File: config.mk
export PLATFORM = ihp-sg13g2
export DESIGN_NAME = cache_req_rr_arbiter
export DESIGN_NICKNAME = d
export VERILOG_FILES = /design/src/rtl/cache_req_rr_arbiter.sv
export SDC_FILE = /design/constraint.sdc
export NUM_CORES = 1
export LEC_CHECK = 0
export BUFFER_PORTS_ARGS = -buffer_cell sg13g2_buf_4
export CAP_MARGIN = 20
export CORE_UTILIZATION = 25
export DETAILED_ROUTE_END_ITERATION = 7
export GPL_TIMING_DRIVEN = 0
export PLACE_DENSITY_LB_ADDON = 0.05
export SLEW_MARGIN = 20
export SYNTH_ARGS = -nofsm -noshare
export SYNTH_HDL_FRONTEND = slang
export SYNTH_SLANG_ARGS = --single-unit
File: constraint.sdc
create_clock -name clk -period 1.1 [get_ports clk]
set_input_delay 0.22 -clock clk [delete_from_list [all_inputs] [get_ports clk]]
set_output_delay 0.22 -clock clk [all_outputs]
set_load 0.02 [all_outputs]
File: src/rtl/cache_req_rr_arbiter.sv
// Four-requester round-robin merge for cache requests.
// Each requester owns a one-entry slot; one registered output slot.
module cache_req_rr_arbiter #(
    parameter int DATA_WIDTH = 5
) (
    input  logic                  clk,
    input  logic                  rstn,
    input  logic                  i_valid0,
    input  logic                  i_valid1,
    input  logic                  i_valid2,
    input  logic                  i_valid3,
    input  logic [DATA_WIDTH-1:0] i_data0,
    input  logic [DATA_WIDTH-1:0] i_data1,
    input  logic [DATA_WIDTH-1:0] i_data2,
    input  logic [DATA_WIDTH-1:0] i_data3,
    output logic                  o_ready0,
    output logic                  o_ready1,
    output logic                  o_ready2,
    output logic                  o_ready3,
    output logic                  o_valid,
    output logic [DATA_WIDTH-1:0] o_data,
    output logic [1:0]            o_src,
    input  logic                  i_ready
);

    logic [3:0]            full;
    logic [DATA_WIDTH-1:0] slot [4];
    logic [DATA_WIDTH-1:0] din  [4];
    logic [3:0]            valid_in;
    logic [3:0]            ready;
    logic [3:0]            acc;
    logic [3:0]            gfire_vec;
    logic [1:0]            ptr;
    logic [1:0]            win;
    logic                  out_free;
    logic                  gfire;

    assign valid_in = {i_valid3, i_valid2, i_valid1, i_valid0};
    assign din[0]   = i_data0;
    assign din[1]   = i_data1;
    assign din[2]   = i_data2;
    assign din[3]   = i_data3;

    // Scan from the farthest offset down so the nearest full slot to ptr wins.
    always_comb begin
        win = '0;
        for (int i = 3; i >= 0; i--) begin
            if (full[ptr + 2'(i)]) win = ptr + 2'(i);
        end
    end

    assign out_free  = ~o_valid | i_ready;
    assign gfire     = out_free & (|full);
    assign gfire_vec = gfire ? (4'b0001 << win) : 4'b0000;
    assign ready     = ~full | gfire_vec;
    assign acc       = valid_in & ready;

    assign o_ready0 = ready[0];
    assign o_ready1 = ready[1];
    assign o_ready2 = ready[2];
    assign o_ready3 = ready[3];

    always_ff @(posedge clk) begin
        if (!rstn) begin
            full    <= '0;
            ptr     <= '0;
            o_valid <= 1'b0;
            o_data  <= '0;
            o_src   <= '0;
            for (int i = 0; i < 4; i++) slot[i] <= '0;
        end else begin
            // A refill on the granted slot wins over its clear.
            for (int i = 0; i < 4; i++) begin
                if (acc[i]) begin
                    full[i] <= 1'b1;
                    slot[i] <= din[i];
                end else if (gfire_vec[i]) begin
                    full[i] <= 1'b0;
                end
            end
            if (gfire) begin
                o_valid <= 1'b1;
                o_data  <= slot[win];
                o_src   <= win;
                ptr     <= win + 2'd1;
            end else if (o_valid && i_ready) begin
                o_valid <= 1'b0;
            end
        end
    end

endmodule

==> flow_summary.yaml <==
outcome:
  status: "finished, violations left"
  violations: "negative setup slack"
sta:
  fin_skew_ns: 0.00447
  rsz0062_at_grt: "yes"
  relSlewSlack_pct: 89.2
  drv_slew: 0
  worst_pin_slew_ns: 0.270
  fin_ws_ns: -0.365
  fin_tns_setup_ns: -7.10
  setup_viol: 35
  period_minus_slack_ns: 1.46
  drv_fanout: 0
  worst_hold_slack_ns: 0.171
  finalCritPeriodShare_pct: 133
  max_clock_freq_ghz: 0.683
  hold_viol_final: 0
cells_and_area:
  final_util_pct: 37.8
  syn_to_final_growth_pct: 47.0
  fill_cells: 925
  drive_gt1_share_pct: 24.8
  antenna_cells: 0
  stdcell_count: 363
  finalInstanceArea_sq_um: 5270
  fin_nets: 386
synthesis:
  ys_types: 27
  ys_top_cells_by_count: "and2_1, dfrbpq_1, o21ai_1"
  synth.area.top_cells: "dfrbpq_1, mux2_1, and2_1"
  synth_most_common_cell: "and2_1"
  synthCells: 222
  ys_seq_elements: 34
  ys_warn_count: 1
  synth_ff_type: "dfrbpq_1"
  synth_top_area_share_pct: 46.5
  netlist_area_sq_um: 3580
  yosysTopAreaCell: "dfrbpq_1"
  yosysSeqAreaShare_pct: 46.5
  postSynthAreaPerCell_sq_um: 16.1
pwr:
  switching_share_pct: 21.7
  p_comb_share_pct: 24.2
  switching_power_uw: 714
  pwr-share-clk_pct: 19.2
  seq_power_share_pct: 56.6
  ir_drop_mv: 10.5
  intPower_mw: 2.57
  p_total_mw: 3.29
  p_per_area_nw_per_um2: 624
  p_leak_nw: 570
placement:
  portBuffers: 37
  place_inst: 304
  place_area_sq_um: 4480
  place_congestion: 0.456
  dp_slack_ns: -0.393
  hpwl_um: 6550
critical_path:
  worstPathMaxFanout: 8
  reg2reg_from: "full[3]"
  path_class: "register to output port"
  crit_required_ns: 0.88
  arrival_ns: 1.24
  cp-end-kind: "output port"
  start_kind: "register"
  r2r_slack_ns: -0.32
  startpoint: "full[1]"
floorplanning:
  rows: 31
  ios: 39
  die-width_um: 155
  die_h_um: 155
  start_util_pct: 25.7
  core_sq_um: 13900
  die_area_sq_um: 23900
  taps: 0
global_routing:
  grt_max_degree: 9
  antenna_found_initial: 0
  grt_pass1_wl_um: 13200
  grt_overflow: 0
  grt_pass1_vias: 1986
  grt_util_all_layers_pct: 5.15
drt:
  dr.pass1.iters: 4
  wl_um: 8810
  drt-initial-drc-count: 91
  vias_per_cell: 5.25
  wire_per_inst_um: 24.3
  vias: 1907
  drc_errors: 0
  drtAntennaViolNets: 0
min_path:
  hp-start: "i_valid2"
  hp-class: "primary input to register"
cts:
  clk_path_buf_depth: 2
  clock-sinks: 34
  clkTransAtPathRegs_ns: 0.04
  numCtsBuffers: 9
  clock-root-buffer: "buf_4"
  cts_tree: "built"
  postCtsHoldBufs: 0
  insertion_delay_ns: 0.23
  htreeDepth: 3
flow_run:
  maxCapViolCount: 0
-- kinds of logic after synthesis --
family,count (synthesis),synth area share (%)
muxes,21,10.6
other,1,0.203
DFF,34,46.5
AOI/OAI and AO/OA,47,12.7
and+or+nand+nor,92,24.3
xor gates and xnor gates,1,0.405
buffers and inverters,26,5.32
-- sequential cells by signal (all words and copies together) (netlist names) --
register  flops
full          4
o_data        5
o_valid       1
o_src         2
slot         20
ptr           2
-- power groups by stage --
stage	Clock [mW]	Combinational (mW)	Sequential [mW]
finish	0.631	0.796	1.86
detailed placement	0	0.582	1.88
floorplan	0	0.359	1.88
CTS	0.664	0.671	1.86
global route	0.718	0.874	1.87
global placement	0	0.562	1.88
-- worst paths after layout --
path,end,cells after the start
min reg2reg,o_src[1],2
max,o_ready1,7
max reg2reg,o_src[1],12
min,full[2],3
-- layout by cell type (no fill, tap or decap) --
cell	n
buf_4	51
buf_1	47
and2_1	35
tiehi	34
dfrbpq_1	29
o21ai_1	25
mux2_1	21
inv_1	17
nand3_1	17
a21oi_1	10
buf_2	8
buf_8	8
nand2b_1	6
a21oi_2	6
a21o_1	6
nor2_1	6
and3_1	5
dfrbpq_2	5
nand2_1	4
nand3b_1	3
buf_16	3
nor2_2	2
or2_1	2
nor4_2	2
nand4_1	2
nor3_1	2
and3_2	1
nor2b_1	1
or2_2	1
xnor2_1	1
nor3_2	1
nand2b_2	1
nand2_2	1
-- what timing repair did --
| item | CTS | global route |
|---|---|---|
| pin swaps | 20 | 18 |
| setup buffers | 44 | 16 |
| endpoints found under the setup margin | 37 | 37 |
| resized for setup | 12 | 35 |
-- area by class of cell --
class / count / area [sq um] / area share [%]
Buffer: 12 / 149 / 2.82
Tie cell: 34 / 247 / 4.68
Clock inverter: 6 / 32.7 / 0.620
Sequential cell: 34 / 1670 / 31.8
Timing Repair Buffer: 96 / 1200 / 22.8
Inverter: 11 / 59.9 / 1.14
Clock buffer: 9 / 131 / 2.48
Multi-Input combinational cell: 161 / 1770 / 33.7
-- per-layer routing --
| metal | routed length (um) | global-route usage (%) | vias up |
|---|---|---|---|
| Metal1 | - | - | 1026 |
| Metal2 | 4720 | 12.9 | 845 |
| Metal3 | 3820 | 8.02 | 36 |
| Metal4 | 273 | 0.325 | 0 |
| Metal5 | 0 | 0 | - |
-- critical path: stages, from the launching register on --
cell and delay (ns):
dfrbpq_2 0.24, nand3b_1 0.12, nand3_1 0.07, buf_4 0.10, buf_8 0.08, o21ai_1 0.08
o21ai_1 0.17, buf_4 0.16
Note: power is estimated with default switching activity, not from simulation.
